--- config.mk ---
export PLATFORM = ihp-sg13g2
export DESIGN_NAME = cic_comp_fir_flat
export DESIGN_NICKNAME = d
export VERILOG_FILES = /design/src/rtl/cic_comp_pkg.sv /design/src/rtl/cic_comp_fir_if.sv /design/src/rtl/cic_comp_coef_rom.sv /design/src/rtl/cic_comp_fir.sv /design/src/flat_wrapper.sv
export SDC_FILE = /design/constraint.sdc
export NUM_CORES = 1
export LEC_CHECK = 0
export BUFFER_PORTS_ARGS = -buffer_cell sg13g2_buf_2
export CAP_MARGIN = 20
export CELL_PAD_IN_SITES_DETAIL_PLACEMENT = 1
export CELL_PAD_IN_SITES_GLOBAL_PLACEMENT = 1
export CORE_MARGIN = 22
export CORE_UTILIZATION = 30
export DETAILED_ROUTE_END_ITERATION = 10
export GPL_TIMING_DRIVEN = 0
export PLACE_DENSITY = 0.54
export SETUP_SLACK_MARGIN = 0.5
export SLEW_MARGIN = 20
export SYNTH_ARGS = -nofsm -noshare
export SYNTH_HDL_FRONTEND = slang
export SYNTH_SLANG_ARGS = --single-unit
--- constraint.sdc ---
create_clock -name clk -period 4 [get_ports clk]
set_input_delay 0.2 -clock clk [delete_from_list [all_inputs] [get_ports clk]]
set_output_delay 0.2 -clock clk [all_outputs]
set_load 0.05 [all_outputs]
--- src/rtl/cic_comp_pkg.sv ---
// Shared constants, coefficient table and FSM state type for the CIC
// droop-compensation FIR.
package cic_comp_pkg;

  localparam int unsigned WIN   = 10;
  localparam int unsigned WOUT  = 10;
  localparam int unsigned ACCW  = 20;
  localparam int unsigned CW    = 9;
  localparam int unsigned KW    = 4;
  localparam int unsigned NTAPS = 11;
  localparam int unsigned SHIFT = 7;

  localparam int OUT_MAX = 511;
  localparam int OUT_MIN = -512;

  // Q7 taps: sum is 128 (unity DC gain), alternating side lobes lift the band edge
  localparam logic signed [CW-1:0] COEF [NTAPS] = '{
    -9'sd1, 9'sd2, -9'sd3, 9'sd6, -9'sd11, 9'sd142,
    -9'sd11, 9'sd6, -9'sd3, 9'sd2, -9'sd1
  };

  typedef enum logic [1:0] {
    IDLE,
    MAC,
    OUT
  } state_e;

endpackage

--- src/rtl/cic_comp_fir_if.sv ---
// Sample-in / filtered-sample-out bundle between the CIC and the compensator.
interface cic_comp_fir_if;
  import cic_comp_pkg::*;

  logic signed [WIN-1:0]  x_in;
  logic                   x_valid;
  logic signed [WOUT-1:0] y_out;
  logic                   y_valid;
  logic                   busy;
  logic                   overrun;

  modport master (
    output x_in, x_valid,
    input  y_out, y_valid, busy, overrun
  );

  modport slave (
    input  x_in, x_valid,
    output y_out, y_valid, busy, overrun
  );

endinterface

--- src/rtl/cic_comp_coef_rom.sv ---
// Combinational tap lookup; indices past the last tap read as zero.
module cic_comp_coef_rom
  import cic_comp_pkg::*;
(
  input  logic [KW-1:0]        k,
  output logic signed [CW-1:0] h
);

  always_comb begin
    h = '0;
    case (k)
      4'd0:    h = COEF[0];
      4'd1:    h = COEF[1];
      4'd2:    h = COEF[2];
      4'd3:    h = COEF[3];
      4'd4:    h = COEF[4];
      4'd5:    h = COEF[5];
      4'd6:    h = COEF[6];
      4'd7:    h = COEF[7];
      4'd8:    h = COEF[8];
      4'd9:    h = COEF[9];
      4'd10:   h = COEF[10];
      default: h = '0;
    endcase
  end

endmodule

--- src/rtl/cic_comp_fir.sv ---
// 11-tap CIC droop-compensation FIR with one time-multiplexed MAC, producing
// a rounded, saturated output 12 cycles after each input strobe.
module cic_comp_fir
  import cic_comp_pkg::*;
(
  input  logic             clk,
  input  logic             reset,
  cic_comp_fir_if.slave    bus
);

  localparam int unsigned PW = CW + WIN;

  state_e                 state;
  state_e                 state_nxt;
  logic [KW-1:0]          k;
  logic signed [ACCW-1:0] acc;
  logic signed [WIN-1:0]  d [NTAPS];
  logic signed [CW-1:0]   coef;
  logic signed [PW-1:0]   prod;
  logic signed [ACCW-1:0] rnd;
  logic signed [ACCW-1:0] rsh;
  logic signed [WOUT-1:0] sat;
  logic                   load;
  logic                   mac_step;
  logic                   emit;

  cic_comp_coef_rom u_rom (
    .k (k),
    .h (coef)
  );

  always_ff @(posedge clk) begin
    if (reset) state <= IDLE;
    else       state <= state_nxt;
  end

  always_comb begin
    state_nxt = state;
    load      = 1'b0;
    mac_step  = 1'b0;
    emit      = 1'b0;
    case (state)
      IDLE: begin
        if (bus.x_valid) begin
          load      = 1'b1;
          state_nxt = MAC;
        end
      end
      MAC: begin
        mac_step = 1'b1;
        if (k == KW'(NTAPS - 1)) state_nxt = OUT;
      end
      OUT: begin
        emit      = 1'b1;
        state_nxt = IDLE;
      end
      default: state_nxt = IDLE;
    endcase
  end

  // Full-precision product, then round half up and clip to the output range
  always_comb begin
    prod = coef * d[k];
    rnd  = acc + ACCW'(64);
    rsh  = rnd >>> SHIFT;
    if (rsh > $signed(ACCW'(OUT_MAX)))      sat = WOUT'(OUT_MAX);
    else if (rsh < $signed(ACCW'(OUT_MIN))) sat = WOUT'(OUT_MIN);
    else                                    sat = WOUT'(rsh);
  end

  always_ff @(posedge clk) begin
    if (reset) begin
      k           <= '0;
      acc         <= '0;
      bus.y_out   <= '0;
      bus.y_valid <= 1'b0;
      bus.busy    <= 1'b0;
      bus.overrun <= 1'b0;
      for (int i = 0; i < int'(NTAPS); i++) d[i] <= '0;
    end else begin
      bus.y_valid <= emit;
      bus.busy    <= (state_nxt != IDLE);
      // A strobe that lands mid-computation is dropped and latched as an error
      if (bus.x_valid && state != IDLE) bus.overrun <= 1'b1;
      if (load) begin
        for (int i = int'(NTAPS) - 1; i > 0; i--) d[i] <= d[i-1];
        d[0] <= bus.x_in;
        acc  <= '0;
        k    <= '0;
      end
      if (mac_step) begin
        acc <= acc + ACCW'(prod);
        k   <= k + KW'(1);
      end
      if (emit) bus.y_out <= sat;
    end
  end

endmodule

--- src/flat_wrapper.sv ---
// flat-port wrapper written by rule: the top's interface ports become plain ports
module cic_comp_fir_flat import cic_comp_pkg::*;
  (clk, reset, bus_x_in, bus_x_valid, bus_y_out, bus_y_valid, bus_busy, bus_overrun);
  cic_comp_fir_if bus_i ();
  input  logic clk;
  input  logic reset;
  input wire logic [$bits(bus_i.x_in)-1:0] bus_x_in;
  input wire logic [$bits(bus_i.x_valid)-1:0] bus_x_valid;
  output wire logic [$bits(bus_i.y_out)-1:0] bus_y_out;
  output wire logic [$bits(bus_i.y_valid)-1:0] bus_y_valid;
  output wire logic [$bits(bus_i.busy)-1:0] bus_busy;
  output wire logic [$bits(bus_i.overrun)-1:0] bus_overrun;
  assign bus_i.x_in = bus_x_in;
  assign bus_i.x_valid = bus_x_valid;
  assign bus_y_out = bus_i.y_out;
  assign bus_y_valid = bus_i.y_valid;
  assign bus_busy = bus_i.busy;
  assign bus_overrun = bus_i.overrun;
  cic_comp_fir u_core (.clk(clk), .reset(reset), .bus(bus_i));
endmodule
== Yosys cells after proc, flatten, opt, wreduce, memory -nomap -nowiden ==
Memories as Yosys holds them, arrays and structs flattened. A register that Yosys moved wholly into a read port is not among the register bits.
Index checks and enable logic that the tools add are counted.

* Bits in registers: 39
* Memory bits (writable): 110
* Memory bits (read-only): 144
* Bits of input ports: 13
* Output and inout bits: 13
* Word-level logic and storage cells: 67
* Memories: 2

{| class="wikitable"
|+ Memories
! memory !! words !! bits a word !! rd ports !! clocked after Yosys merged registers in !! write ports !! RTL line !! RTL
|-
| (name not given) || 16 || 9 || 1 || 1 || 0 || cic_comp_coef_rom.sv:11 || <nowiki>case (k)</nowiki>
|-
| u_core.d || 11 || 10 || 11 || 1 || 11 || cic_comp_fir.sv:17 || <nowiki>logic signed [WIN-1:0] d [NTAPS];</nowiki>
|}

* Add/sub/neg operators: 3
* Multiply operators: 1
* $lt $le $gt $ge: 2
* Equality and inequality tests: 3
* Muxes and demuxes: 33
* Bitwise operators: 11
* Reduce and logical (&&, ||, !) cells: 5

{| class="wikitable"
|+ Operators with widths
! cell !! count
|-
| two-way mux 10 bit || 13
|-
| two-way mux 20 bit || 2
|-
| two-way mux 4 bit || 6
|-
| adder 20 x 19 -> 20 bit || 1
|-
| adder 20 x 8 -> 20 bit (second input constant) || 1
|-
| multiplier 9 x 10 -> 19 bit || 1
|-
| greater-than comparator 13 x 10 -> 1 bit (second input constant) || 1
|-
| less-than comparator 13 x 10 -> 1 bit (second input constant) || 1
|-
| bitwise OR 1 bit || 11
|-
| two-way mux 1 bit || 9
|-
| nonzero test 2 bit || 3
|-
| adder 4 x 1 -> 4 bit (second input constant) || 1
|-
| equality test 4 bit (second input constant) || 1
|-
| two-way mux 2 bit || 2
|-
| case mux 2 bit (2 select lines) || 1
|-
| equality test 2 x 1 -> 1 bit (second input constant) || 1
|-
| equality test 2 bit (second input constant) || 1
|-
| zero test 2 bit || 1
|-
| logical AND 1 bit || 1
|}

== Logic depth before layout (Yosys ltp) ==
Gate-level depths: netlist of run 1.

* Depth in word-level cells: 6
* Mapped depth: 34
* Mapped depth without buffers: 23

== By module ==
Synthesis of run 1 repeated with hierarchy kept, for this count alone.

* Cell total of the unflattened synthesis: 2020
* Area, all modules: 25875.0 um2

{| class="wikitable"
|+ Modules (own cells, without submodules)
! module !! times used !! cells each !! area an instance (um2) !! seq. area each (um2)
|-
| cic_comp_fir || 1 || 2002 || 25720.8 || 7495.3
|-
| cic_comp_coef_rom || 1 || 18 || 154.2 || 0.0
|}

== Worst setup path before layout of run 1 ==
No wires, ideal clock.

* Kind: reg-to-reg
* Start point: reg (tool-made name)
* End point: reg u_core.acc[19]
* Setup time: 127 ps
* Data arrival time: 3594 ps
* Data required time: 3873 ps
* Setup slack: 278 ps
* Stages on the path, launching flop included: 31
* Buffers on the path: 7
* Clock period less this slack: 3722 ps
* Cell sequence: dfrbpq_1 > buf_16 > buf_16 > buf_16 > mux2_1 > o21ai_1 > or4_2 > buf_4 > a221oi_1 > buf_1 > o21ai_1 > xnor2_1 > a21o_1 > a221oi_1 > o21ai_1 > xnor2_1 > buf_2 > and3_1 > a221oi_1 > xnor2_1 > nor2b_1 > o21ai_1 > nand2_1 > nor3_1 > buf_4 > a221oi_1 > or4_2 > a21oi_2 > a21oi_2 > xnor2_1 > o21ai_1

{| class="wikitable"
|+ RTL lines
! item !! RTL line !! RTL
|-
| to (signal assigned) || cic_comp_fir.sv:92 || <nowiki>acc <= acc + ACCW'(prod);</nowiki>
|-
| to (decl) || cic_comp_fir.sv:16 || <nowiki>logic signed [ACCW-1:0] acc;</nowiki>
|}

==> metrics.txt, run 1 <==
status finished, violations left; failing checks max-fanout violations, negative setup slack; initial antenna violation count 0; Initial DRC Count between 900 and 1000; first-pass GRT wire length 133000 um; I/O pin total 26; vias in the first global route 17700; reg-to-reg setup timing slack -0.94 ns; Worst VDD drop around 14 mV; num rows 80; f_max about 200 MHz; cells after synthesis 2193; Reg clk slew, reported paths roughly 0.020 ns; Ant. Diodes 0; Taps Inserted 0; clk_skew ~0.021 ns; Global Route Usage Sum 0.0964; Primary FF master, synth dfrbpq_1; critical path launch point type flop; Layout Nets 2726; pins over their fanout limit 1; Cell Area, Synth 27900 sq um; Post-DRT Antenna Nets 0; routability cong. 0.474; Util after Layout 0.373; dpl ws -2.10 ns; max incr delay on CP 0.23 ns; synth warn 6; worst skew pair latency 0.32 ns; largest net degree at the start of global routing 17; critical path arrival slightly above 5 ns; post-synthesis sequential area ratio 0.277; final hold violations 0; DRT Pass-1 Iters 5; Synth top cells by count nand2_1, a21oi_1, buf_1; clock sink count approximately 160; Post-DP Area 30200 sq um; CP max FO 8; core footprint 92200 sq um; Metal4 wire len 4650 um; post-route cell area around 34000 sq um; chip height 349 um; PwrDens 230 nW/um^2; Crit-path slowest cell nand3b_1; Max Cap Violations 0; root buffer selected by CTS buf_16; Final min period 4.94 ns; Final HPWL DP 73700 um; slew margin rel. 0.803; routed len/inst approximately 34 um; # DRC 0; syn_area_per_cell roughly 13 sq um; top-area cell type share of the netlist area 0.277; routed vias approximately 17000; clock buffer depth 3; final setup vio count 14; total CTS buffers between 40 and 50; final WL 92100 um; unrepaired setup endpoints after global routing true; Slew Limit Fails 0; IO Port Bufs 24; Crit Path Class reg -> reg; top cells by area, synth dfrbpq_1, nand2_1, a21oi_1, xnor2_1, o21ai_1; P&R area growth vs syn 23.2%; Crit path required time roughly 4.2 ns; TritonCTS clock tree done; Metal3 Routed Length 40500 um; CP Capture Type flop; most numerous cell in the Yosys netlist nand2_1; Clock H-tree levels 5; Initial Util 0.303; Static Leak ~3500 nW; WL Metal2 47000 um; worst hold path type in -> reg; PnR worst setup slack -0.940 ns; Synth Register Bits 158; Tightest Pin Transition 0.493 ns; die area ~120000 sq um; routed vias/inst approximately 6.3; total grt overflow 0; final period utilization 1.23; CP most frequent cell buf_1; die width 349 um; post-synth top area cell dfrbpq_1; Yosys cell types 41; ratio of cells with drive above 1 in the final layout 0.112
## cell type report
class	count	area, sq um
multi-input cells	1721	17500
flip-flops and latches	158	7740
plain buffers	268	2680
clock inverters	2	10.9
clock buffers	50	2230
inverters	45	249
tie cells	158	1150
fillers	6928	57800
repair buffers	312	2800
## critical path: cells and delay by family (launching register included)
kind                   cells  cell delay [ns]
XOR/XNOR                   1             0.12
AO/OA/AOI/OAI              7             0.74
multiplexers               1             0.19
AND/OR/NAND/NOR            6             0.76
buffers and inverters     35             2.75
flip-flops                 1             0.20
## kinds of logic after synthesis
group                  share of synthesized area
AO/OA/AOI/OAI                              0.228
XOR/XNOR                                  0.0812
buffers and inverters                      0.101
flip-flops                                 0.277
multiplexers                              0.0451
other                                   0.000260
AND/OR/NAND/NOR                            0.267
## state kept, by name, indices dropped and copies added (netlist names), named ones only
| signal | cells |
|---|---|
| u_core.d | 110 |
| u_core.acc | 20 |
| u_core.bus.y_out | 10 |
| u_core.u_rom.h | 5 |
| u_core.k | 4 |
| u_core.state | 2 |
| u_core.bus.busy | 1 |
| u_core.bus.overrun | 1 |
| u_core.bus.y_valid | 1 |
## cells in the final DEF, fill, tap and decap left out, drive strengths merged, types with 62 or more instances in the layout
cell type and n:
buf 622, nand2 382, a21oi 260, tiehi 158
dfrbpq 158, nor2 150, o21ai 149, xnor2 125
a221oi 73, a22oi 69, mux2 65, a21o 62
## metrics by stage
stage / TNS (ns) / std cells / power (mW) / hold slack, ns
final: -7.70 / 2714 / 7.89 / 0.0697
after global routing: -12.52 / 2714 / 8.31 / 0.00127
after floorplan: 0 / 2350 / 4.41 / 0.276
after global placement: -8.06 / 2374 / 5.02 / 0.282
after detailed placement: -20.53 / 2496 / 5.13 / 0.286
after CTS: -4.56 / 2637 / 7.80 / 0.000867
## timing repair
action / in CTS / in global routing
cloned: 0 / 0
endpoints found under the setup margin: 18 / 14
hold endpoints to repair: 7 / 1
resized for setup: 116 / 20
pin swaps: 74 / 38
hold buffers: 7 / 1
setup buffers: 82 / 76
## metal layers
layer / vias to the layer above / track usage / part of all wire
Metal5: - / 0.0000838 / 0.00026
Metal4: 4 / 0.00629 / 0.051
Metal3: 484 / 0.155 / 0.44
Metal2: 8170 / 0.232 / 0.51
Metal1: 8571 / - / -
## final timing paths
check,start,endpoint,depth (start not counted)
worst max-delay path,flop,u_core.acc[6],50
worst min-delay path,bus_x_in[6],u_core.d[0][6],3
worst max register to register,flop,u_core.acc[6],50
worst min register to register,u_core.bus.overrun,u_core.bus.overrun,2
## where the power goes
group | switching, mW | internal [mW]
combinational | 1.85 | 1.33
clock | 0.678 | 1.78
sequential | 0.0164 | 2.24
total | 2.54 | 5.35
No activity file was read; power rests on OpenSTA's default activity.
==> run 2, diff against run 1 <==
--- a/config.mk
+++ b/config.mk
@@ -10,10 +10,10 @@
 export CELL_PAD_IN_SITES_DETAIL_PLACEMENT = 1
 export CELL_PAD_IN_SITES_GLOBAL_PLACEMENT = 1
 export CORE_MARGIN = 22
-export CORE_UTILIZATION = 30
+export CORE_UTILIZATION = 46
 export DETAILED_ROUTE_END_ITERATION = 10
 export GPL_TIMING_DRIVEN = 0
-export PLACE_DENSITY = 0.54
+export PLACE_DENSITY = 0.79
 export SETUP_SLACK_MARGIN = 0.5
 export SLEW_MARGIN = 20
 export SYNTH_ARGS = -nofsm -noshare
==> metrics.txt, run 2 (synthesized netlist as in run 1, its figures left out) <==
status finished, violations left (unchanged); failing checks max-fanout violations, negative setup slack (unchanged); critical path launch point type flop (unchanged); total CTS buffers 49 (unchanged); routed vias/inst 6.76 (was 6.35); CP Capture Type flop (unchanged); worst hold path type in -> reg (unchanged); Layout Nets 2809 (was 2726); routed len/inst 33.5 um (was 33.9 um); Static Leak 1430 nW (was 3530 nW); f_max 182 MHz (was 202 MHz); WHS Path Cells 2 (was 3); clock sink count 158 (unchanged); PnR worst setup slack -1.48 ns (was -0.940 ns); Largest Register u_core.d (unchanged); Worst VDD drop 8.70 mV (was 14.4 mV); pins over their fanout limit 1 (unchanged); clk_skew 0.0206 ns (was 0.0211 ns); Max Cap Violations 0 (unchanged); Final TNS setup -13.68 ns (was -7.70 ns); Crit Path Class reg -> reg (unchanged); min-delay src reset (was bus_x_in[6]); Initial DRC Count 1559 (was 991); minimum hold slack 0.0527 ns (was 0.0697 ns); max incr delay on CP 0.24 ns (was 0.23 ns); Clock H-tree levels 5 (unchanged); unrepaired setup endpoints after global routing true (unchanged); number of flip-flops in the largest register 110 (unchanged); PwrDens 219 nW/um^2 (was 230 nW/um^2); first-pass GRT wire length 135000 um (was 133000 um); ratio of cells with drive above 1 in the final layout 0.130 (was 0.112); worst reg-to-reg path cell count 57 (was 50); Tightest Pin Transition 0.438 ns (was 0.493 ns); Ant. Diodes 0 (unchanged); TritonCTS clock tree done (unchanged); final WL 93700 um (was 92100 um); Top Registers u_core.d: 110 flops, u_core.acc: 20 flops, u_core.bus.y_out: 10 flops (unchanged); Util after Layout 0.587 (was 0.373); final hold violations 0 (unchanged); num rows 64 (was 80); worst skew pair latency 0.39 ns (was 0.32 ns); slew margin rel. 0.825 (was 0.803); total grt overflow 0 (unchanged); Slew Limit Fails 0 (unchanged); core footprint 59500 sq um (was 92200 sq um); critical path arrival 5.74 ns (was 5.13 ns); reg-to-reg setup timing slack -1.48 ns (was -0.94 ns); most frequent cells in the layout buf_1, nand2_1, a21oi_1 (unchanged); clock buffer depth 3 (unchanged); dpl ws -1.91 ns (was -2.10 ns); P&R area growth vs syn 25.0% (was 23.2%); root buffer selected by CTS buf_8 (was buf_16); Final min period 5.48 ns (was 4.94 ns); initial antenna violation count 0 (unchanged); IO Port Bufs 24 (unchanged); WL Metal2 46600 um (was 47000 um); Metal4 wire len 10200 um (was 4650 um); Crit-path slowest cell or4_1 (was nand3b_1); Metal3 Routed Length 36300 um (was 40500 um); Initial Util 0.469 (was 0.303); largest net degree at the start of global routing 17 (unchanged); routability cong. 0.514 (was 0.474); Global Route Usage Sum 0.139 (was 0.0964); Post-DRT Antenna Nets 0 (unchanged); die width 290 um (was 349 um); CP max FO 8 (unchanged); Reg clk slew, reported paths 0.03 ns (was 0.02 ns); Reg-to-Reg End u_core.acc[4] (was u_core.acc[6]); most common cell after layout, fill and taps aside buf_1 (unchanged); routed vias 18900 (was 17200); vias in the first global route 18100 (was 17700); die area 84300 sq um (was 122000 sq um); # DRC 0 (unchanged); DRT Pass-1 Iters 7 (was 5); Taps Inserted 0 (unchanged); chip height 290 um (was 349 um); Crit path required time 4.26 ns (was 4.19 ns); final setup vio count 15 (was 14); I/O pin total 26 (unchanged); Final HPWL DP 67300 um (was 73700 um); final period utilization 1.37 (was 1.23)
## run 2: cell types whose count changed in the layout (fill, tap and decap cells not counted), moves of 5 or more
| cell | previous run | this run |
|---|---|---|
| buf_16 | 55 | 24 |
| buf_8 | 26 | 83 |
| nor4_2 | 5 | 10 |
| buf_2 | 113 | 135 |
| nor4_1 | 24 | 19 |
| buf_1 | 381 | 416 |
## run 2: final cells by class
type	count	area (sq um)
Clock inverter	2	10.9
Multi-Input combinational cell	1721	17600
Buffer	268	2790
Tie cell	158	1150
Fill cell	4357	24600
Clock buffer	50	1510
Timing Repair Buffer	395	3810
Inverter	45	249
Sequential cell	158	7740
## run 2: critical path: cells and delay by family, from the launching register on
family                    cells  cell delay (ns)
buffers and inverters        45             3.53
AOI/OAI and AO/OA             5             0.69
and+or+nand+nor               5             0.69
DFF                           1             0.20
muxes                         1             0.18
xor gates and xnor gates      1             0.10
## run 2: how the worst max path moves through the flow
stage	startpoint	to	slack, ns
6_report	flop	u_core.acc[4]	-1.48
5_1_grt	flop	u_core.acc[4]	-1.72
3_3_place_gp	flop	u_core.acc[19]	-0.89
2_1_floorplan	flop	u_core.acc[19]	0.35
4_1_cts	flop	u_core.acc[19]	-0.60
3_5_place_dp	flop	u_core.acc[19]	-1.91
## run 2: metal layers
metal / share of wire / global-route usage / up-vias
Metal1: - / - / 8741
Metal2: 0.50 / 0.357 / 9033
Metal3: 0.39 / 0.195 / 1096
Metal4: 0.11 / 0.0222 / 44
Metal5: 0.0058 / 0.00216 / -
## run 2: stage by stage
step | cell area, sq um | total power [mW] | std cells
2_1_floorplan | 29100 | 4.41 | 2350
3_3_place_gp | 29300 | 4.94 | 2374
3_5_place_dp | 30200 | 5.10 | 2496
4_1_cts | 34200 | 7.28 | 2741
5_1_grt | 34900 | 8.00 | 2797
6_report | 34900 | 7.65 | 2797
## run 2: repair_timing
item                                    CTS  global route
setup buffers                           182            56
endpoints found under the setup margin   18            16
endpoints found under the hold margin    11             0
hold buffers                             11             0
resized for setup                       164            61
pin swaps                               109            53
## run 2: power by group
group	internal, mW	total (mW)	switching [mW]
Sequential	2.23	2.25	0.0175
Clock	1.19	1.76	0.566
Combinational	1.60	3.64	2.04
Total	5.03	7.65	2.62
==> run 3, diff against run 2 <==
--- a/config.mk
+++ b/config.mk
@@ -10,10 +10,11 @@
 export CELL_PAD_IN_SITES_DETAIL_PLACEMENT = 1
 export CELL_PAD_IN_SITES_GLOBAL_PLACEMENT = 1
 export CORE_MARGIN = 22
-export CORE_UTILIZATION = 46
+export CORE_UTILIZATION = 50
 export DETAILED_ROUTE_END_ITERATION = 10
+export GPL_ROUTABILITY_DRIVEN = 0
 export GPL_TIMING_DRIVEN = 0
-export PLACE_DENSITY = 0.79
+export PLACE_DENSITY = 0.81
 export SETUP_SLACK_MARGIN = 0.5
 export SLEW_MARGIN = 20
 export SYNTH_ARGS = -nofsm -noshare
==> constraint.sdc (replaced) <==
create_clock -name clk -period 6 [get_ports clk]
set_input_delay 0.3 -clock clk [delete_from_list [all_inputs] [get_ports clk]]
set_output_delay 0.3 -clock clk [all_outputs]
set_load 0.05 [all_outputs]
==> metrics.txt, run 3 (synthesized netlist as in run 1, its figures left out) <==
total CTS buffers 49 (unchanged); core footprint 55300 sq um (was 59500 sq um); failing checks max-fanout violations (was max-fanout violations, negative setup slack); largest net degree at the start of global routing 17 (unchanged); routed vias/inst 6.75 (was 6.76); Global Route Usage Sum 0.137 (was 0.139); clock sink count 158 (unchanged); final setup vio count 0 (was 15); routed len/inst 32.1 um (was 33.5 um); status finished, violations left (unchanged); DRT Pass-1 Iters 5 (was 7); max incr delay on CP 0.31 ns (was 0.24 ns); I/O pin total 26 (unchanged); Reg clk slew, reported paths 0.03 ns (about the same); Top Registers u_core.d: 110 flops, u_core.acc: 20 flops, u_core.bus.y_out: 10 flops (unchanged); Taps Inserted 0 (unchanged); clock buffer depth 3 (unchanged); Post-DRT Antenna Nets 0 (unchanged); worst skew pair latency 0.40 ns (was 0.39 ns); Final TNS setup 0 ns (was -13.68 ns); PwrDens 145 nW/um^2 (was 219 nW/um^2); Slew Limit Fails 0 (unchanged); vias in the first global route 16800 (was 18100); final hold violations 0 (unchanged); Crit Path Class reg -> reg (unchanged); Crit-path slowest cell or4_2 (was or4_1); worst hold path type in -> reg (unchanged); critical path arrival 5.53 ns (was 5.74 ns); Static Leak 1350 nW (was 1430 nW); final WL 82200 um (was 93700 um); clk_skew 0.0476 ns (was 0.0206 ns); # DRC 0 (unchanged); Ant. Diodes 0 (unchanged); total design power 4.63 mW (was 7.65 mW); unrepaired setup endpoints after global routing false (was true); root buffer selected by CTS buf_8 (unchanged); P&R area growth vs syn 14.2% (was 25.0%); Crit path required time 6.27 ns (was 4.26 ns); CP Capture Type flop (unchanged); first-pass GRT wire length 123000 um (was 135000 um); Largest Register u_core.d (unchanged); die area 78500 sq um (was 84300 sq um); Initial DRC Count 1416 (was 1559); TritonCTS clock tree done (unchanged); chip height 280 um (was 290 um); cts hold-fix bufs 0 (was 11); IO Port Bufs 24 (unchanged); Max Cap Violations 0 (unchanged); ratio of cells with drive above 1 in the final layout 0.0827 (was 0.130); Layout Nets 2576 (was 2809); Tightest Pin Transition 0.528 ns (was 0.438 ns); final period utilization 0.877 (was 1.37); total grt overflow 0 (unchanged); Final HPWL DP 66700 um (was 67300 um); initial antenna violation count 0 (unchanged); Metal3 Routed Length 32700 um (was 36300 um); most frequent cells in the layout nand2_1, buf_1, a21oi_1 (was buf_1, nand2_1, a21oi_1); min-delay src bus_x_in[9] (was reset); slew margin rel. 0.789 (was 0.825); WL Metal2 43000 um (was 46600 um); pins over their fanout limit 1 (unchanged); Clock H-tree levels 5 (unchanged); routed vias 17300 (was 18900); fin cells 2563 (was 2797); placed cell count 2496 (unchanged); CP most frequent cell buf_2; CP max FO 8 (unchanged); f_max 190 MHz (was 182 MHz); Metal4 wire len 6330 um (was 10200 um); number of flip-flops in the largest register 110 (unchanged); Final min period 5.26 ns (was 5.48 ns); critical path launch point type flop (unchanged); num rows 62 (was 64); die width 280 um (was 290 um); most common cell after layout, fill and taps aside nand2_1 (was buf_1); Initial Util 0.504 (was 0.469); Worst VDD drop 4.24 mV (was 8.70 mV)
==> run 3: cell types whose count changed in the layout (fill, tap and decap cells not counted), moves of 11 or more <==
cell	previous run	this run
buf_1	416	294
buf_8	83	43
nand2_2	14	2
buf_4	44	33
nand2_1	368	380
a21oi_1	236	250
dlygate4sd3_1	11	0
a21oi_2	24	10
buf_2	135	89
==> run 3: final timing paths <==
check | endpoint | slack, ns | cells past startpoint
worst max register to register | u_core.acc[19] | 0.74 | 37
worst min register to register | u_core.d[10][4] | 0.30 | 2
worst min-delay path | u_core.d[0][9] | 0.08 | 3
worst max-delay path | u_core.acc[19] | 0.74 | 37
==> run 3: cell type report <==
cell class,count,area [sq um]
fill,4105,23500
multi-input combinational,1721,17400
sequential,158,7740
buffer,268,2570
clock buffer,49,1500
timing repair buffer,162,1260
tie,158,1150
inverter,45,247
clock inverter,2,10.9
==> run 3: per-layer routing <==
metal / GRT usage / share of wire / up-vias
Metal1: - / - / 8275
Metal2: 0.362 / 0.52 / 8215
Metal3: 0.195 / 0.40 / 785
Metal4: 0.00925 / 0.077 / 28
Metal5: 0 / 0.0025 / -
==> run 3: power by group <==
| part | internal, mW | switching (mW) | total (mW) |
|---|---|---|---|
| sequential | 1.49 | 0.0120 | 1.50 |
| combinational | 0.789 | 1.16 | 1.95 |
| clock | 0.794 | 0.384 | 1.18 |
==> run 3: critical path, delay by kind of cell (launching register included) <==
kind	cells	cell delay [ns]
xor+xnor	1	0.13
buf+inv	14	1.92
compound gates	11	1.36
simple gates	9	1.20
flops	1	0.21
mux	2	0.31
==> run 3: repair_timing <==
action | in CTS | in global routing
setup buffers | 4 | 12
setup endpoints to repair | 4 | 5
gates cloned | 0 | 0
resized for setup | 6 | 10
pin swaps | 2 | 7
==> run 3: through the flow <==
| step | cell area (sq um) | utilization | worst slack [ns] | hold WS (ns) |
|---|---|---|---|---|
| final | 31900 | 0.576 | 0.735 | 0.0828 |
| after global routing | 31900 | 0.576 | 0.480 | 0.0205 |
| after CTS | 31700 | 0.573 | 0.529 | 0.0406 |
| after detailed placement | 30100 | 0.545 | 0.113 | 0.286 |
| after global placement | 29300 | 0.529 | 1.12 | 0.283 |
| after floorplan | 29000 | - | 2.28 | 0.276 |
